File: config.mk
export PLATFORM = asap7
export DESIGN_NAME = alu_cmd_sequencer_flat
export DESIGN_NICKNAME = d
export VERILOG_FILES = /design/src/rtl/alu_cmd_sequencer_if.sv /design/src/rtl/alu_cmd_sequencer.sv /design/src/flat_wrapper.sv
export SDC_FILE = /design/constraint.sdc
export NUM_CORES = 1
export LEC_CHECK = 0
export ABC_AREA = 1
export BUFFER_PORTS_ARGS = -buffer_cell BUFx2_ASAP7_75t_R
export CAP_MARGIN = 20
export CORE_ASPECT_RATIO = 0.6
export CORE_UTILIZATION = 40
export CORNER = TC
export DETAILED_ROUTE_END_ITERATION = 10
export GPL_TIMING_DRIVEN = 0
export PLACE_DENSITY = 0.6
export SLEW_MARGIN = 0
export SYNTH_ARGS = -nofsm -noshare
export SYNTH_HDL_FRONTEND = slang
export SYNTH_SLANG_ARGS = --single-unit
File: constraint.sdc
# times in ps, capacitances in fF
create_clock -name clk -period 460 [get_ports clk]
set_input_delay 92 -clock clk [delete_from_list [all_inputs] [get_ports clk]]
set_output_delay 92 -clock clk [all_outputs]
set_load 1 [all_outputs]
File: src/rtl/alu_cmd_sequencer_if.sv
// Command and result valid/ready bundle for alu_cmd_sequencer.
// The sequencer connects through the slave modport, its upstream/downstream through master.
interface alu_cmd_sequencer_if #(
   parameter int unsigned TAG_W = 4
);
   logic             cmd_valid;
   logic             cmd_ready;
   logic [31:0]      cmd_a;
   logic [31:0]      cmd_b;
   logic [2:0]       cmd_op;
   logic [TAG_W-1:0] cmd_tag;
   logic             res_valid;
   logic             res_ready;
   logic [31:0]      res_data;
   logic [2:0]       res_op;
   logic [TAG_W-1:0] res_tag;

   modport master (
      output cmd_valid, cmd_a, cmd_b, cmd_op, cmd_tag, res_ready,
      input  cmd_ready, res_valid, res_data, res_op, res_tag
   );

   modport slave (
      input  cmd_valid, cmd_a, cmd_b, cmd_op, cmd_tag, res_ready,
      output cmd_ready, res_valid, res_data, res_op, res_tag
   );
endinterface

File: src/rtl/alu_cmd_sequencer.sv
// Buffers ALU commands, issues them to the registered-operand ALU and returns tagged results
// in order; result-FIFO credits bound issue so a stalled result port never drops a result.
module alu_cmd_sequencer #(
   parameter int unsigned CMD_DEPTH = 4,
   parameter int unsigned RES_DEPTH = 4,
   parameter int unsigned TAG_W     = 4
) (
   input  logic               clk,
   input  logic               rst_n,
   alu_cmd_sequencer_if.slave io,
   output logic [31:0]        alu_a,
   output logic [31:0]        alu_b,
   output logic [2:0]         alu_op,
   input  logic [31:0]        alu_r,
   output logic               busy
);
   localparam int unsigned CAW = (CMD_DEPTH > 1) ? $clog2(CMD_DEPTH) : 1;
   localparam int unsigned RAW = (RES_DEPTH > 1) ? $clog2(RES_DEPTH) : 1;
   localparam int unsigned RCW = $clog2(RES_DEPTH + 1);
   localparam logic [CAW:0]   CMD_FULL = (CAW + 1)'(CMD_DEPTH);
   localparam logic [RCW-1:0] RES_FULL = RCW'(RES_DEPTH);
   localparam logic [RAW-1:0] RES_LAST = RAW'(RES_DEPTH - 1);

   typedef struct packed {
      logic [31:0]      a;
      logic [31:0]      b;
      logic [2:0]       op;
      logic [TAG_W-1:0] tag;
   } cmd_t;

   typedef struct packed {
      logic [31:0]      data;
      logic [2:0]       op;
      logic [TAG_W-1:0] tag;
   } res_t;

   // Command FIFO
   cmd_t           cmd_mem_q [CMD_DEPTH];
   cmd_t           cmd_mem_d [CMD_DEPTH];
   logic [CAW-1:0] cmd_wr_ptr_q, cmd_wr_ptr_d;
   logic [CAW-1:0] cmd_rd_ptr_q, cmd_rd_ptr_d;
   logic [CAW:0]   cmd_count_q, cmd_count_d;
   logic           cmd_ready_q, cmd_ready_d;

   // ALU drive registers and issue pipeline
   logic [31:0]      alu_a_q, alu_a_d;
   logic [31:0]      alu_b_q, alu_b_d;
   logic [2:0]       alu_op_q, alu_op_d;
   logic             p0_vld_q, p0_vld_d;
   logic [2:0]       p0_op_q, p0_op_d;
   logic [TAG_W-1:0] p0_tag_q, p0_tag_d;
   logic             p1_vld_q, p1_vld_d;
   logic [2:0]       p1_op_q, p1_op_d;
   logic [TAG_W-1:0] p1_tag_q, p1_tag_d;
   logic             p2_vld_q, p2_vld_d;
   logic [2:0]       p2_op_q, p2_op_d;
   logic [TAG_W-1:0] p2_tag_q, p2_tag_d;

   // Result FIFO
   res_t           res_mem_q [RES_DEPTH];
   res_t           res_mem_d [RES_DEPTH];
   logic [RAW-1:0] res_wr_ptr_q, res_wr_ptr_d;
   logic [RAW-1:0] res_rd_ptr_q, res_rd_ptr_d;
   logic [RCW-1:0] res_count_q, res_count_d;

   logic        cmd_push;
   logic        issue;
   logic        res_push;
   logic        res_pop;
   logic        res_valid;
   logic [1:0]  inflight;
   logic [31:0] credit_avail;
   logic [31:0] credit_used;
   cmd_t        cmd_head;
   res_t        res_head;

   always_comb begin
      cmd_push  = io.cmd_valid & cmd_ready_q;
      res_valid = (res_count_q != '0);
      res_pop   = res_valid & io.res_ready;
      res_push  = p2_vld_q;
      inflight  = {1'b0, p0_vld_q} + {1'b0, p1_vld_q} + {1'b0, p2_vld_q};

      // A slot freed by this edge's pop may be reused by this edge's issue.
      credit_avail = RES_DEPTH + 32'(res_pop);
      credit_used  = 32'(inflight) + 32'(res_count_q);
      issue        = (cmd_count_q != '0) && (credit_avail > credit_used);

      cmd_head = cmd_mem_q[cmd_rd_ptr_q];
      res_head = res_mem_q[res_rd_ptr_q];

      cmd_mem_d = cmd_mem_q;
      if (cmd_push) begin
         cmd_mem_d[cmd_wr_ptr_q] = {io.cmd_a, io.cmd_b, io.cmd_op, io.cmd_tag};
      end
      cmd_wr_ptr_d = cmd_wr_ptr_q + CAW'(cmd_push);
      cmd_rd_ptr_d = cmd_rd_ptr_q + CAW'(issue);
      cmd_count_d  = cmd_count_q + (CAW + 1)'(cmd_push) - (CAW + 1)'(issue);
      cmd_ready_d  = (cmd_count_d != CMD_FULL);

      alu_a_d  = alu_a_q;
      alu_b_d  = alu_b_q;
      p0_vld_d = issue;
      p0_op_d  = p0_op_q;
      p0_tag_d = p0_tag_q;
      if (issue) begin
         alu_a_d  = cmd_head.a;
         alu_b_d  = cmd_head.b;
         p0_op_d  = cmd_head.op;
         p0_tag_d = cmd_head.tag;
      end

      // Opcode trails a/b by one edge to line up with the ALU operand registers.
      alu_op_d = p0_vld_q ? p0_op_q : alu_op_q;
      p1_vld_d = p0_vld_q;
      p1_op_d  = p0_op_q;
      p1_tag_d = p0_tag_q;
      p2_vld_d = p1_vld_q;
      p2_op_d  = p1_op_q;
      p2_tag_d = p1_tag_q;

      res_mem_d = res_mem_q;
      if (res_push) begin
         res_mem_d[res_wr_ptr_q] = {alu_r, p2_op_q, p2_tag_q};
      end
      res_wr_ptr_d = res_wr_ptr_q;
      if (res_push) begin
         res_wr_ptr_d = (res_wr_ptr_q == RES_LAST) ? '0 : res_wr_ptr_q + RAW'(1);
      end
      res_rd_ptr_d = res_rd_ptr_q;
      if (res_pop) begin
         res_rd_ptr_d = (res_rd_ptr_q == RES_LAST) ? '0 : res_rd_ptr_q + RAW'(1);
      end
      res_count_d = res_count_q + RCW'(res_push) - RCW'(res_pop);
   end

   always_ff @(posedge clk or negedge rst_n) begin
      if (!rst_n) begin
         for (int unsigned i = 0; i < CMD_DEPTH; i++) begin
            cmd_mem_q[i] <= '0;
         end
         for (int unsigned i = 0; i < RES_DEPTH; i++) begin
            res_mem_q[i] <= '0;
         end
         cmd_wr_ptr_q <= '0;
         cmd_rd_ptr_q <= '0;
         cmd_count_q  <= '0;
         cmd_ready_q  <= 1'b0;
         alu_a_q      <= '0;
         alu_b_q      <= '0;
         alu_op_q     <= '0;
         p0_vld_q     <= 1'b0;
         p0_op_q      <= '0;
         p0_tag_q     <= '0;
         p1_vld_q     <= 1'b0;
         p1_op_q      <= '0;
         p1_tag_q     <= '0;
         p2_vld_q     <= 1'b0;
         p2_op_q      <= '0;
         p2_tag_q     <= '0;
         res_wr_ptr_q <= '0;
         res_rd_ptr_q <= '0;
         res_count_q  <= '0;
      end else begin
         cmd_mem_q    <= cmd_mem_d;
         res_mem_q    <= res_mem_d;
         cmd_wr_ptr_q <= cmd_wr_ptr_d;
         cmd_rd_ptr_q <= cmd_rd_ptr_d;
         cmd_count_q  <= cmd_count_d;
         cmd_ready_q  <= cmd_ready_d;
         alu_a_q      <= alu_a_d;
         alu_b_q      <= alu_b_d;
         alu_op_q     <= alu_op_d;
         p0_vld_q     <= p0_vld_d;
         p0_op_q      <= p0_op_d;
         p0_tag_q     <= p0_tag_d;
         p1_vld_q     <= p1_vld_d;
         p1_op_q      <= p1_op_d;
         p1_tag_q     <= p1_tag_d;
         p2_vld_q     <= p2_vld_d;
         p2_op_q      <= p2_op_d;
         p2_tag_q     <= p2_tag_d;
         res_wr_ptr_q <= res_wr_ptr_d;
         res_rd_ptr_q <= res_rd_ptr_d;
         res_count_q  <= res_count_d;
      end
   end

   assign io.cmd_ready = cmd_ready_q;
   assign io.res_valid = res_valid;
   assign io.res_data  = res_head.data;
   assign io.res_op    = res_head.op;
   assign io.res_tag   = res_head.tag;
   assign alu_a        = alu_a_q;
   assign alu_b        = alu_b_q;
   assign alu_op       = alu_op_q;
   assign busy         = (cmd_count_q != '0) | (inflight != '0) | res_valid;

   // Credits make this unreachable; a push into a full FIFO without a pop would drop data.
   res_no_overflow: assert property (@(posedge clk) disable iff (!rst_n)
      !(res_push && !res_pop && (res_count_q == RES_FULL)));
endmodule

File: src/flat_wrapper.sv
// flat-port wrapper written by rule: the top's interface ports become plain ports
module alu_cmd_sequencer_flat 
#(
   parameter int unsigned CMD_DEPTH = 4,
   parameter int unsigned RES_DEPTH = 4,
   parameter int unsigned TAG_W     = 4
)
  (clk, rst_n, alu_a, alu_b, alu_op, alu_r, busy, io_cmd_valid, io_cmd_a, io_cmd_b, io_cmd_op, io_cmd_tag, io_res_ready, io_cmd_ready, io_res_valid, io_res_data, io_res_op, io_res_tag);
  alu_cmd_sequencer_if #(.TAG_W(TAG_W)) io_i ();
  input  logic clk;
  input  logic rst_n;
  output logic [31:0] alu_a;
  output logic [31:0] alu_b;
  output logic [2:0] alu_op;
  input  logic [31:0] alu_r;
  output logic busy;
  input wire logic [$bits(io_i.cmd_valid)-1:0] io_cmd_valid;
  input wire logic [$bits(io_i.cmd_a)-1:0] io_cmd_a;
  input wire logic [$bits(io_i.cmd_b)-1:0] io_cmd_b;
  input wire logic [$bits(io_i.cmd_op)-1:0] io_cmd_op;
  input wire logic [$bits(io_i.cmd_tag)-1:0] io_cmd_tag;
  input wire logic [$bits(io_i.res_ready)-1:0] io_res_ready;
  output wire logic [$bits(io_i.cmd_ready)-1:0] io_cmd_ready;
  output wire logic [$bits(io_i.res_valid)-1:0] io_res_valid;
  output wire logic [$bits(io_i.res_data)-1:0] io_res_data;
  output wire logic [$bits(io_i.res_op)-1:0] io_res_op;
  output wire logic [$bits(io_i.res_tag)-1:0] io_res_tag;
  assign io_i.cmd_valid = io_cmd_valid;
  assign io_i.cmd_a = io_cmd_a;
  assign io_i.cmd_b = io_cmd_b;
  assign io_i.cmd_op = io_cmd_op;
  assign io_i.cmd_tag = io_cmd_tag;
  assign io_i.res_ready = io_res_ready;
  assign io_cmd_ready = io_i.cmd_ready;
  assign io_res_valid = io_i.res_valid;
  assign io_res_data = io_i.res_data;
  assign io_res_op = io_i.res_op;
  assign io_res_tag = io_i.res_tag;
  alu_cmd_sequencer #(.CMD_DEPTH(CMD_DEPTH), .RES_DEPTH(RES_DEPTH), .TAG_W(TAG_W)) u_core (.clk(clk), .rst_n(rst_n), .io(io_i), .alu_a(alu_a), .alu_b(alu_b), .alu_op(alu_op), .alu_r(alu_r), .busy(busy));
endmodule
* Word-level counts from Yosys, hierarchy flattened
Cells that the tools add are included.
** Storage, ports and cells
- Flip-flop bits (word level) :: 546
- Output and inout bits :: 109
** Operators by class
- Add/sub/neg operators :: 12
- Order comparisons :: 7
- Equality and inequality tests :: 3
- Mux-type cells :: 14
- Bitwise logic cells :: 8
- Reductions and logical operators :: 6
** Operators with widths (count)
- $bwmux 284 :: 1
- $mux 71 :: 3
- $bwmux 156 :: 1
- $bmux 71 s2 :: 1
- $demux 71 s2 :: 1
- $mux 39 :: 3
- $bmux 39 s2 :: 1
- $demux 39 s2 :: 1
- $gt 32x32->1 :: 1
- $ge 3x3->1 const B :: 4
- $not 2->3 :: 4
- $add 2x1->2 :: 3
- $add 3x1->3 :: 2
- $lt 3x1->1 const B :: 2
- $reduce_bool 3->1 :: 2
- $sub 3x1->3 :: 2
- $add 2x1->2 const B :: 2
- $add 2x3->4 :: 1
- $add 3x1->4 const A :: 1
- $eq 2x2->1 const B :: 2
- $mux 2 :: 2
- $logic_and 1x1->1 :: 3
- $ne 3x3->1 const B :: 1
- $add 1x1->2 :: 1
- other kinds (3) :: 5

* Logic depth before layout (Yosys ltp)
Gate-level depths: netlist of the first run.
- Word-level depth :: 7
- Mapped depth :: 16
- Mapped depth without buffers :: 13

* Worst setup path after synthesis of the first run
Ideal clock, no wire load.
- Path type :: register to register
- Start point :: register u_core.p2_vld_q
- End point :: register u_core.cmd_ready_q (netlist: u_core.io.cmd_ready)
- Arrival :: 428.0 ps
- Setup slack :: 3.8 ps
- Stages on the path, launching flop included :: 15
- Buffers on the path :: 1
- Period minus slack after synthesis :: 456.2 ps
- Path through :: DFFASRHQNx1 > INVx1 > FAx1 > NOR2x1 > AOI21x1 > AND2x2 > INVx1 > AOI21x1 > BUFx6f > NAND2x2 > AOI21x1 > FAx1 > INVx1 > NOR2x1 > OAI21x1
** On the way
- Longest elaborated chain between the ends :: 6
** RTL lines
- from (decl) :: line alu_cmd_sequencer.sv:55 : logic p2_vld_q, p2_vld_d;
- from (signal assigned) :: line alu_cmd_sequencer.sv:180 : p2_vld_q <= p2_vld_d;
- $add 2x1->2 :: line alu_cmd_sequencer.sv:82 : inflight = {1'b0, p0_vld_q} + {1'b0, p1_vld_q} + {1'b0, p2_vld_q};
- $add 2x3->4 :: line alu_cmd_sequencer.sv:86 : credit_used = 32'(inflight) + 32'(res_count_q);
- $gt 32x32->1 :: line alu_cmd_sequencer.sv:87 : issue = (cmd_count_q != '0) && (credit_avail > credit_used);
- $logic_and 1x1->1 :: line alu_cmd_sequencer.sv:87
- $sub 3x1->3 :: line alu_cmd_sequencer.sv:98 : cmd_count_d = cmd_count_q + (CAW + 1)'(cmd_push) - (CAW + 1)'(issue);
- named net u_core.cmd_count_d[1] :: line alu_cmd_sequencer.sv:42 : logic [CAW:0] cmd_count_q, cmd_count_d;
- $ne 3x3->1 :: line alu_cmd_sequencer.sv:99 : cmd_ready_d = (cmd_count_d != CMD_FULL);
- named net u_core.cmd_ready_d :: line alu_cmd_sequencer.sv:43 : logic cmd_ready_q, cmd_ready_d;
- to (signal assigned) :: line alu_cmd_sequencer.sv:170 : cmd_ready_q <= cmd_ready_d;
- to (decl) :: line alu_cmd_sequencer.sv:43
The timed path passes the listed nets, and every way through them passes these cells.
A chain may end at the register's enable or synchronous reset.

* Worst setup path after layout of the first run
- Start point :: register u_core.res_rd_ptr_q[0]
- End point :: output io_res_data[6]
** On the way
- Longest elaborated chain between the ends :: 4
** RTL lines
- from (decl) :: line alu_cmd_sequencer.sv:63 : logic [RAW-1:0] res_rd_ptr_q, res_rd_ptr_d;
- from (signal assigned) :: line alu_cmd_sequencer.sv:184 : res_rd_ptr_q <= res_rd_ptr_d;
- $not 2->3 (not written as such) :: line alu_cmd_sequencer.sv:90 : res_head = res_mem_q[res_rd_ptr_q];
- $bmux 39 s2 :: line alu_cmd_sequencer.sv:90
- $mux 39 (not written as such) (2 in a row) :: line alu_cmd_sequencer.sv:90
- to (decl) :: line flat_wrapper.sv:25 : output wire logic [$bits(io_i.res_data)-1:0] io_res_data;
Every way passes these cells. The select of a mux whose other input is x is not followed.

==> run_results.csv, run 1 <==
group,metric,value,unit
status,status,"finished clean",
cells_and_area,nets,3408,
setup_path,cp-end-kind,"output pin",
clock_tree,clkSinkCount,546,
sta,final_max_slew_viol_count,0,
floorplanning,ios,216,
detailed_routing,drt_wl_total,9.47,mm
clock_tree,cts_buffers,29,
synth,synth.avg_cell_area,0.153,µm²
setup_path,slowest_delay,54,ps
synth,synth-seq-cells,546,
setup_path,required,368,ps
floorplanning,fp.dieH,25.9,µm
detailed_routing,vias,26758,
global_route,grt_max_degree,101,
detailed_routing,firstDrtPassIters,4,
cells_and_area,diodes,0,
synth,netlist_instances,2491,
place,gp_congestion,0.577,
place,place_inst,3478,
floorplanning,die_width,41.9,µm
setup_path,path_class,"flip-flop to output pin",
floorplanning,dieArea,1080,µm²
flow_run,maxCapViolCount,0,
global_route,grt_pass1_wl,14.2,mm
global_route,grtUsageTotal,10.3,%
floorplanning,rows,88,
sta,post-route-min-period,451,ps
synth,synth_common_cells,"NAND2x1, DFFASRHQNx1, OA21x2, AO21x1, BUFx2",
sta,tightest_slew,240,ps
synth,yosys_warnings,1,
detailed_routing,ant_nets,0,
floorplanning,core_area,946,µm²
cells_and_area,final_core_util,46.8,%
setup_path,cp-start-kind,"flip-flop",
clock_tree,clockBufferDepth,3,
place,io_buffers,215,
synth,mappedNetlistArea,381,µm²
clock_tree,cts_tree,"built",
clock_tree,h-tree-depth,1,
pwr,max-vdd-ir-drop,0.00558,V
place,dpl_cell_area,430,µm²
synth,synth_top_cell_area_share,54.3,%
synth,synth_cell_types,24,
detailed_routing,vias_per_cell,7.56,
cells_and_area,syn2layout_area_growth,16.1,%
detailed_routing,drt-initial-drc-count,448,
sta,setup_viol,0,
sta,timing.fmax,2220,MHz
global_route,grt_overflow,0,
detailed_routing,drc,0,
global_route,grt_pass1_vias,24414,
setup_path,worstPathCellList,"BUFx2 -> INVx2 -> BUFx3 -> BUFx2 -> AO21x1 -> NAND2x1 -> BUFx2",
cells_and_area,drive_gt1_share,25.9,%
place,dpl.hpwl,6.61,mm
setup_path,arrival,359,ps
setup_path,path_max_fanout,10,
sta,maxSlewHeadroom,25.1,%
clock_tree,clk_pin_slew,18,ps
floorplanning,initial_core_util,40.3,%
sta,finalHoldViolations,0,
synth,async_flop_share,100,%
pwr,p_leak,0.277,µW
sta,clock_skew,12.4,ps
clock_tree,cts-root-buf,"BUFx8",
synth,ys.flop_type,"DFFASRHQNx1",
cells_and_area,layout.cells.non_filler,3540,
sta,fin_crit_sh,98.0,%
synth,yosysTopAreaCell,"DFFASRHQNx1",
synth,ys_seq_area_share,54.3,%
setup_path,crit_path_frequent_cell,"BUFx2",
hold_path,hp-class,"input port to async pin",
detailed_routing,avgRoutedWirePerCell,2.67,µm
cells_and_area,finalInstanceArea,443,µm²
synth,synthTopCellsByArea,"DFFASRHQNx1, NAND2x1, OA21x2",
sta,rsz0062_at_grt,"yes",
clock_tree,clk_latency,105,ps
setup_path,crit_slowest_cell,"DFFASRHQNx1",
pwr,power_density,18200,nW/µm²
synth,yosysMostFrequentCell,"NAND2x1",
[placed cells by master, fill, tap and decap left out, types with 10 or more instances in the layout]
cell / Yosys / final
AO21x1: 308 / 308
BUFx2: 163 / 386
BUFx8: 0 / 10
NOR2x1: 161 / 161
INVx1: 112 / 109
TIEHIx1: 1 / 546
AO32x1: 71 / 71
NAND2x1: 626 / 626
XOR2x2: 11 / 11
BUFx3: 21 / 27
DFFASRHQNx1: 546 / 546
AOI21x1: 77 / 77
BUFx16f: 0 / 26
OA21x2: 362 / 362
[stage by stage]
stage | power, µW | hold slack (ps) | TNS (ps) | setup WS (ps)
CTS | 8060 | 0.0114 | 0 | 0.366
global placement | 7040 | 47.6 | -343596 | -688
floorplan | 6220 | 46.6 | 0 | 3.79
detailed placement | 7060 | 47.3 | -67.0 | -37.9
finish | 8050 | 8.93 | 0 | 9.21
global route | 8340 | 2.93 | -104 | -7.95
[repair_timing]
| item | 4_1_cts | 5_1_grt |
|---|---|---|
| pin swaps | 1 | 3 |
| resized for setup | 3 | 2 |
| hold endpoints to repair | 51 | 0 |
| setup buffers | 2 | 2 |
| endpoints found under the setup margin | 24 | 23 |
| hold buffers | 6 | 0 |
[power breakdown]
part           internal, µW  switching, µW
clock                   494            491
sequential             2470            533
combinational          1960           2100
total                  4930           3120
[flip-flops by register name, summed over array words and instances, names as in the netlist]
register and count:
u_core.cmd_mem_q 284, u_core.alu_b 32, u_core.res_count_q 3, u_core.p1_tag_q 4
u_core.p1_op_q 3, u_core.cmd_rd_ptr_q 2, u_core.p1_vld_q 1, u_core.alu_a 32
u_core.p2_tag_q 4, u_core.res_rd_ptr_q 2, u_core.p2_vld_q 1, u_core.res_wr_ptr_q 2
u_core.res_mem_q 156, u_core.cmd_count_q 3, u_core.alu_op 3, u_core.p0_vld_q 1
u_core.cmd_wr_ptr_q 2, u_core.io.cmd_ready 1, u_core.p2_op_q 3, u_core.p0_op_q 3
u_core.p0_tag_q 4
[cells by family after synthesis]
family                   Yosys count  synth area share [%]
flip-flops                       546                  54.3
XOR/XNOR                          15                 0.631
AO/OA/AOI/OAI                    824                  21.5
AND/OR/NAND/NOR                  802                  18.4
other                              1                0.0115
buffers and inverters            300                  5.01
adder cells (fa/ha/maj)            3                 0.161
[critical path: cells and delay by family (launching register included)]
family	cells	cell delay (ps)
DFF	1	54
buffers and inverters	5	147
and+or+nand+nor	1	16
AOI/OAI and AO/OA	1	33
[metal layers]
layer  track usage [%]  wire length, µm  vias to the layer above
M1                   -                -                     9228
M2                27.1             3880                    15388
M3                18.9             4190                     1890
M4                2.21              970                      248
M5                2.79              430                        4
M6                   0                0                        0
M7                   0                0                        -
[final cells by class]
type,instances,area (µm²)
flip-flops and latches,546,207
repair buffers,231,19.2
well taps,221,6.44
clock inverters,10,1.09
clock buffers,42,10.7
tie cells,546,23.9
multi-input cells,1644,155
plain buffers,187,14.2
inverters,113,5.00
fillers,4713,503
[final timing paths]
path | from | end | slack, ps | cells after the start
worst max-delay path | u_core.res_rd_ptr_q[0] | io_res_data[6] | 9 | 7
worst min-delay path | rst_n | u_core.alu_a[15] | 9 | 2
worst max register to register | u_core.p2_vld_q | u_core.io.cmd_ready | 16 | 15
worst min register to register | u_core.p1_op_q[2] | u_core.p2_op_q[2] | 41 | 1
max in group asynchronous | rst_n | u_core.cmd_mem_q[160] | 140 | 5
min in group clk | alu_r[22] | u_core.res_mem_q[68] | 10 | 2
Power figures use the tool's default switching activity.
==> inputs of run 2 (changes only) <==
BUFFER_PORTS_ARGS = default   (was -buffer_cell BUFx2_ASAP7_75t_R)
DONT_BUFFER_PORTS = 1   (was default)
PLACE_DENSITY = 0.58   (was 0.6)
SLEW_MARGIN = 20   (was 0)
==> run 2 against run 1 <==
Effect of this change:
- via count fell by 1.0%
- cell count decreased by 3.3%
- register-to-register slack gained 3 ps
- utilization decreased by 0.84 points
- final area is 1.8% lower
- count of clock-buffer cells in the layout is 3 lower
- maximum frequency rose by 2.3%
- largest cell class unchanged
- hold slack better by 1.3 ps
- setup slack gained 10 ps
==> run_results.csv, run 2 (synthesized netlist as in run 1, its figures left out) <==
group,metric,value,unit
floorplanning,fp.dieH,25.9,µm
global_route,grt_overflow,0,
detailed_routing,avgRoutedWirePerCell,2.77,µm
pwr,power_density,18100,nW/µm²
cells_and_area,multiInputGateArea,155,µm²
place,gp_congestion,0.572,
clock_tree,cts_tree,"built",
setup_path,r2r_slack,19,ps
sta,layout_setup_ws,19.3,ps
hold_path,hp-class,"input port to flip-flop",
detailed_routing,drc,0,
clock_tree,clockBufferDepth,3,
sta,fin_crit_sh,95.8,%
clock_tree,h-tree-depth,1,
status,status,"finished clean",
place,dpl.hpwl,6.49,mm
flow_run,maxCapViolCount,0,
cells_and_area,final_common_cell,"NAND2x1",
sta,finalHoldViolations,0,
detailed_routing,ant_nets,0,
sta,setup_tns,0,ps
cells_and_area,diodes,0,
cells_and_area,seq_area,207,µm²
cells_and_area,nets,3293,
cells_and_area,layout.cells.most_common_list,"NAND2x1, DFFASRHQNx1, TIEHIx1",
sta,timing.fmax,2270,MHz
pwr,max-vdd-ir-drop,0.00509,V
sta,final_max_slew_viol_count,0,
clock_tree,clk_pin_slew,20,ps
cells_and_area,top_regs,"u_core.cmd_mem_q: 284 flops, u_core.res_mem_q: 156 flops",
setup_path,path_class,"flip-flop to flip-flop",
setup_path,required,539,ps
setup_path,cp-end-kind,"flip-flop",
floorplanning,rows,88,
cells_and_area,layout.cells.non_filler,3424,
detailed_routing,drt_wl_total,9.48,mm
place,pre_cts_slack,-38.8,ps
global_route,grt_max_degree,165,
sta,tightest_slew,275,ps
floorplanning,initial_core_util,40.3,%
floorplanning,dieArea,1080,µm²
cells_and_area,nFillCells,4649,
cells_and_area,drive_gt1_share,23.2,%
detailed_routing,vias,26478,
clock_tree,clkSinkCount,546,
detailed_routing,vias_per_cell,7.73,
sta,rsz0062_at_grt,"no",
detailed_routing,firstDrtPassIters,4,
global_route,grt_pass1_vias,23519,
sta,maxSlewHeadroom,14.2,%
clock_tree,cts_buffers,28,
pwr,p_leak,0.270,µW
floorplanning,core_area,946,µm²
floorplanning,die_width,41.9,µm
cells_and_area,syn2layout_area_growth,14.0,%
sta,clock_skew,11.2,ps
setup_path,path_max_fanout,10,
place,io_buffers,0,
clock_tree,clk_latency,103,ps
setup_path,cp-start-kind,"flip-flop",
cells_and_area,largest_register,"u_core.cmd_mem_q",
sta,post-route-min-period,441,ps
sta,holdWs,10.2,ps
detailed_routing,drt-initial-drc-count,566,
clock_tree,cts-root-buf,"BUFx8",
place,place_inst,3261,
global_route,grtUsageTotal,10.3,%
sta,setup_viol,0,
setup_path,arrival,519,ps
cells_and_area,largest_reg_flops,284,
global_route,grt_pass1_wl,14.1,mm
floorplanning,ios,216,
-- run 2: cell count changes in the layout (fill, tap and decap cells not counted) --
cell,previous run,this run
BUFx24,6,8
INVx5,1,2
CKINVDCx10,1,0
INVx4,4,3
BUFx8,10,7
BUFx10,2,4
INVx6,0,2
BUFx2,386,268
-- run 2: through the flow --
step	power [µW]	area [µm²]	utilization [%]
2_1_floorplan	6220	405	-
6_report	7860	435	46.0
4_1_cts	7870	433	45.8
3_5_place_dp	6840	413	43.7
3_3_place_gp	6770	412	43.5
5_1_grt	8140	435	46.0
-- run 2: power by group --
part | leakage, µW | switching [µW] | internal [µW]
Sequential | 0.101 | 537 | 2470
Combinational | 0.152 | 2050 | 1810
Clock | 0.0175 | 495 | 492
-- run 2: final timing paths --
check / start / end / cells past startpoint
setup / recovery: u_core.p2_vld_q / u_core.io.cmd_ready / 15
hold / removal: alu_r[16] / u_core.res_mem_q[101] / 2
setup reg to reg: u_core.p2_vld_q / u_core.io.cmd_ready / 15
hold reg to reg: u_core.p1_tag_q[0] / u_core.p2_tag_q[0] / 1
max in group asynchronous: rst_n / u_core.cmd_mem_q[163] / 7
min in group asynchronous: rst_n / u_core.res_mem_q[98] / 3
-- run 2: cell type report --
cell class                 count  share of cell area (%)
tap                          221                    1.48
tie                          546                    5.49
sequential                   546                    47.6
timing repair buffer         117                    2.64
buffer                       187                    3.27
inverter                     113                    1.15
clock inverter                11                   0.228
clock buffer                  39                    2.42
multi-input combinational   1644                    35.7
-- run 2: timing repair --
action | 4_1_cts | 5_1_grt
endpoints found under the setup margin | 4 | 21
resized for setup | 1 | 5
setup buffers | 3 | 0
pin swaps | 3 | 1
hold endpoints to repair | 487 | 0
hold buffers | 106 | 0
-- run 2: worst max-delay path, cell delays in order, from the launching register on --
cell and delay, ps:
DFFASRHQNx1 76, INVx2 21, FAx1 42, BUFx3 25
NOR2x1 18, AOI21x1 16, AND2x2 25, INVx1 11
AOI21x1 12, BUFx6f 27, NAND2x2 20, AOI21x1 22
FAx1 48, INVx1 19, NOR2x1 17, OAI21x1 10
-- run 2: metal layers --
layer  GRT usage [%]  up-vias  share of wire (%)  wire length, µm
M6                 0        0                  0                0
M5              1.81        0                3.0              286
M1                 -     8997                  -                -
M4              1.88      251                9.8              933
M2              27.7    15342                 42             3950
M3              19.3     1888                 45             4310
M7                 0        -                  0                0
==> inputs of run 3 (changes only) <==
ABC_AREA = 0   (was 1)
GPL_ROUTABILITY_DRIVEN = 0   (was default)
==> run 3 against run 2 <==
Effect of this change:
- via count increased by 2.1%
- cell count increased by 4.2%
- total power increased by 1.4%
- first-iteration DRC count increased by 14%
- die area increased by 0.76%
- final area increased by 0.72%
- setup slack got worse by 2.3 ps
- combinational power increased by 5.4%
- global-route usage about the same
- clock power decreased by 0.4%
==> run_results.csv, run 3 <==
group,metric,value,unit
status,status,"finished clean",
setup_path,path_class,"flip-flop to flip-flop",
setup_path,slowest_delay,64,ps
sta,post-route-min-period,443,ps
synth,async_flop_share,100,%
global_route,grt_use_m4,2.03,%
cells_and_area,top_regs,"u_core.cmd_mem_q: 284 flops, u_core.res_mem_q: 156 flops",
synth,synth_top_cell_area_share,53.8,%
floorplanning,core_area,949,µm²
floorplanning,fp.dieH,26.0,µm
floorplanning,ios,216,
pwr,max-vdd-ir-drop,0.00550,V
clock_tree,cts_buffers,28,
sta,final_max_slew_viol_count,0,
sta,layout_setup_ws,17.0,ps
synth,ys_seq_area_share,53.8,%
global_route,grt_pass1_wl,14.2,mm
synth,netlist_instances,2630,
detailed_routing,drc,0,
global_route,top_usage_layer,"M2",
cells_and_area,largest_register,"u_core.cmd_mem_q",
setup_path,cp-start-kind,"flip-flop",
cells_and_area,layout.cells.most_common_list,"DFFASRHQNx1, TIEHIx1, AO21x1",
synth,synth_cell_types,31,
detailed_routing,drt-initial-drc-count,645,
global_route,grt_util_m3,19.3,%
sta,fin_crit_sh,96.3,%
clock_tree,clkSinkCount,546,
synth,synthTopCellsByArea,"DFFASRHQNx1, AO21x1, NOR2x1",
clock_tree,clockBufferDepth,3,
global_route,grt_max_degree,184,
synth,yosysMostFrequentCell,"DFFASRHQNx1",
detailed_routing,vias_per_cell,7.58,
floorplanning,dieArea,1090,µm²
synth,ys.flop_type,"DFFASRHQNx1",
detailed_routing,wl_m2,3.88,mm
floorplanning,rows,88,
sta,holdWs,10.1,ps
setup_path,path_max_fanout,4,
cells_and_area,diodes,0,
place,dpl.hpwl,6.65,mm
global_route,grt_pass1_vias,24192,
clock_tree,cts-root-buf,"BUFx8",
setup_path,cp-end-kind,"flip-flop",
cells_and_area,syn2layout_area_growth,13.9,%
detailed_routing,firstDrtPassIters,4,
cells_and_area,nets,3436,
floorplanning,initial_core_util,40.5,%
cells_and_area,drive_gt1_share,23.4,%
setup_path,required,539,ps
synth,synth_compound_area_share,20.0,%
flow_run,maxCapViolCount,0,
setup_path,timing.rr.end,"u_core.io.cmd_ready",
pwr,p_leak,0.271,µW
hold_path,hp-class,"input port to flip-flop",
sta,timing.fmax,2260,MHz
setup_path,r2r_slack,17,ps
setup_path,critical_path.endpoint,"u_core.io.cmd_ready",
detailed_routing,m3WireLength,4.28,mm
floorplanning,die_width,42.0,µm
global_route,use_m2,27.5,%
synth,synth_xor_area_share,0.630,%
detailed_routing,avgRoutedWirePerCell,2.66,µm
setup_path,r2r.worst_path.cells,13,
sta,clock_skew,11.0,ps
synth,mappedNetlistArea,384,µm²
clock_tree,clk_pin_slew,20,ps
setup_path,arrival,522,ps
synth,yosysTopAreaCell,"DFFASRHQNx1",
detailed_routing,wl_m4,1.02,mm
sta,maxSlewHeadroom,27.7,%
setup_path,crit_slowest_cell,"FAx1",
clock_tree,h-tree-depth,1,
sta,tightest_slew,231,ps
synth,yosys.area_share.simple,17.8,%
sta,setup_viol,0,
synth,synth-seq-cells,546,
sta,setup_tns,0,ps
synth,synth_comb_area_leader,"compound AO/OA/AOI/OAI gates",
global_route,grt_overflow,0,
setup_path,worstPathCellList,"BUFx6f -> INVx3 -> FAx1 -> BUFx3 -> OR2x6 -> AOI211x1 -> OR3x1 -> BUFx6f -> OR3x2 -> AOI21x1 -> FAx1 -> NAND2x1 -> AO21x1",
pwr,power_density,18200,nW/µm²
detailed_routing,vias,27023,
place,io_buffers,0,
global_route,grtUsageTotal,10.3,%
synth,synth_common_cells,"DFFASRHQNx1, AO21x1, NOR2x1, INVx1, NAND2x1",
clock_tree,clk_latency,103,ps
clock_tree,cts_tree,"built",
sta,rsz0062_at_grt,"no",
detailed_routing,drt_wl_total,9.50,mm
cells_and_area,layout.cells.non_filler,3567,
setup_path,rr_startpoint,"u_core.p0_vld_q",
setup_path,setup.worst_path.start,"u_core.p0_vld_q",
cells_and_area,largest_reg_flops,284,
detailed_routing,ant_nets,0,
pwr,totalPowerFinal,7970,µW
sta,finalHoldViolations,0,
synth,synthAdderAreaFrac,0.193,%
place,place_inst,3399,
place,pre_cts_slack,-120,ps
synth,yosys_warnings,1,
synth,synth.avg_cell_area,0.146,µm²
[run 3: per-stage QoR]
stage | cell area (µm²) | utilization (%)
6_report | 438 | 46.1
5_1_grt | 438 | 46.1
4_1_cts | 436 | 45.9
3_5_place_dp | 416 | 43.8
3_3_place_gp | 415 | 43.7
2_1_floorplan | 408 | -
[run 3: cell families after synthesis]
family | count (synthesis)
AOI/OAI and AO/OA | 782
xor gates and xnor gates | 15
adders and majority gates | 4
buffers and inverters | 514
DFF | 546
other | 1
and+or+nand+nor | 768
[run 3: critical path, delay by kind of cell (launching register included)]
family	cells	cell delay [ps]
DFF	1	61
buffers and inverters	4	79
adders and majority gates	2	100
and+or+nand+nor	4	119
AOI/OAI and AO/OA	3	60
[run 3: repair_timing]
item,in CTS,in global routing
pin swaps,3,4
resized for setup,4,0
hold buffers,105,0
setup buffers,4,6
hold endpoints to repair,455,0
setup endpoints to repair,74,1
[run 3: cell type report]
cell class | count | area [µm²]
Clock buffer | 36 | 10.3
Tie cell | 546 | 23.9
Buffer | 196 | 15.2
Tap cell | 221 | 6.44
Fill cell | 4714 | 512
Timing Repair Buffer | 121 | 11.2
Inverter | 318 | 14.0
Sequential cell | 546 | 207
Multi-Input combinational cell | 1569 | 148
Clock inverter | 14 | 1.44
[run 3: per-layer routing]
layer / share of wire (%) / vias to the layer above
M7: 0 / -
M6: 0 / 0
M5: 3.3 / 0
M4: 11 / 265
M3: 45 / 1969
M2: 41 / 15421
M1: - / 9368
[run 3: report_power, final]
group	switching [µW]	total (µW)	internal [µW]	leakage (µW)
clock network	496	983	487	0.0175
registers	475	2910	2430	0.0969
logic	2050	4080	2020	0.157
total	3020	7970	4950	0.271
[run 3: worst min path at each step]
stage                                  start                   end  slack, ps  cells past startpoint
after floorplan            u_core.p1_op_q[0]     u_core.p2_op_q[0]         47                      1
after global placement     u_core.p1_op_q[2]     u_core.p2_op_q[2]         48                      1
after detailed placement  u_core.p1_tag_q[1]    u_core.p2_tag_q[1]         48                      1
after CTS                       io_cmd_a[26]  u_core.cmd_mem_q[65]          3                      2
after global routing            io_cmd_a[14]  u_core.cmd_mem_q[53]          2                      2
final                           io_cmd_a[26]  u_core.cmd_mem_q[65]         10                      2
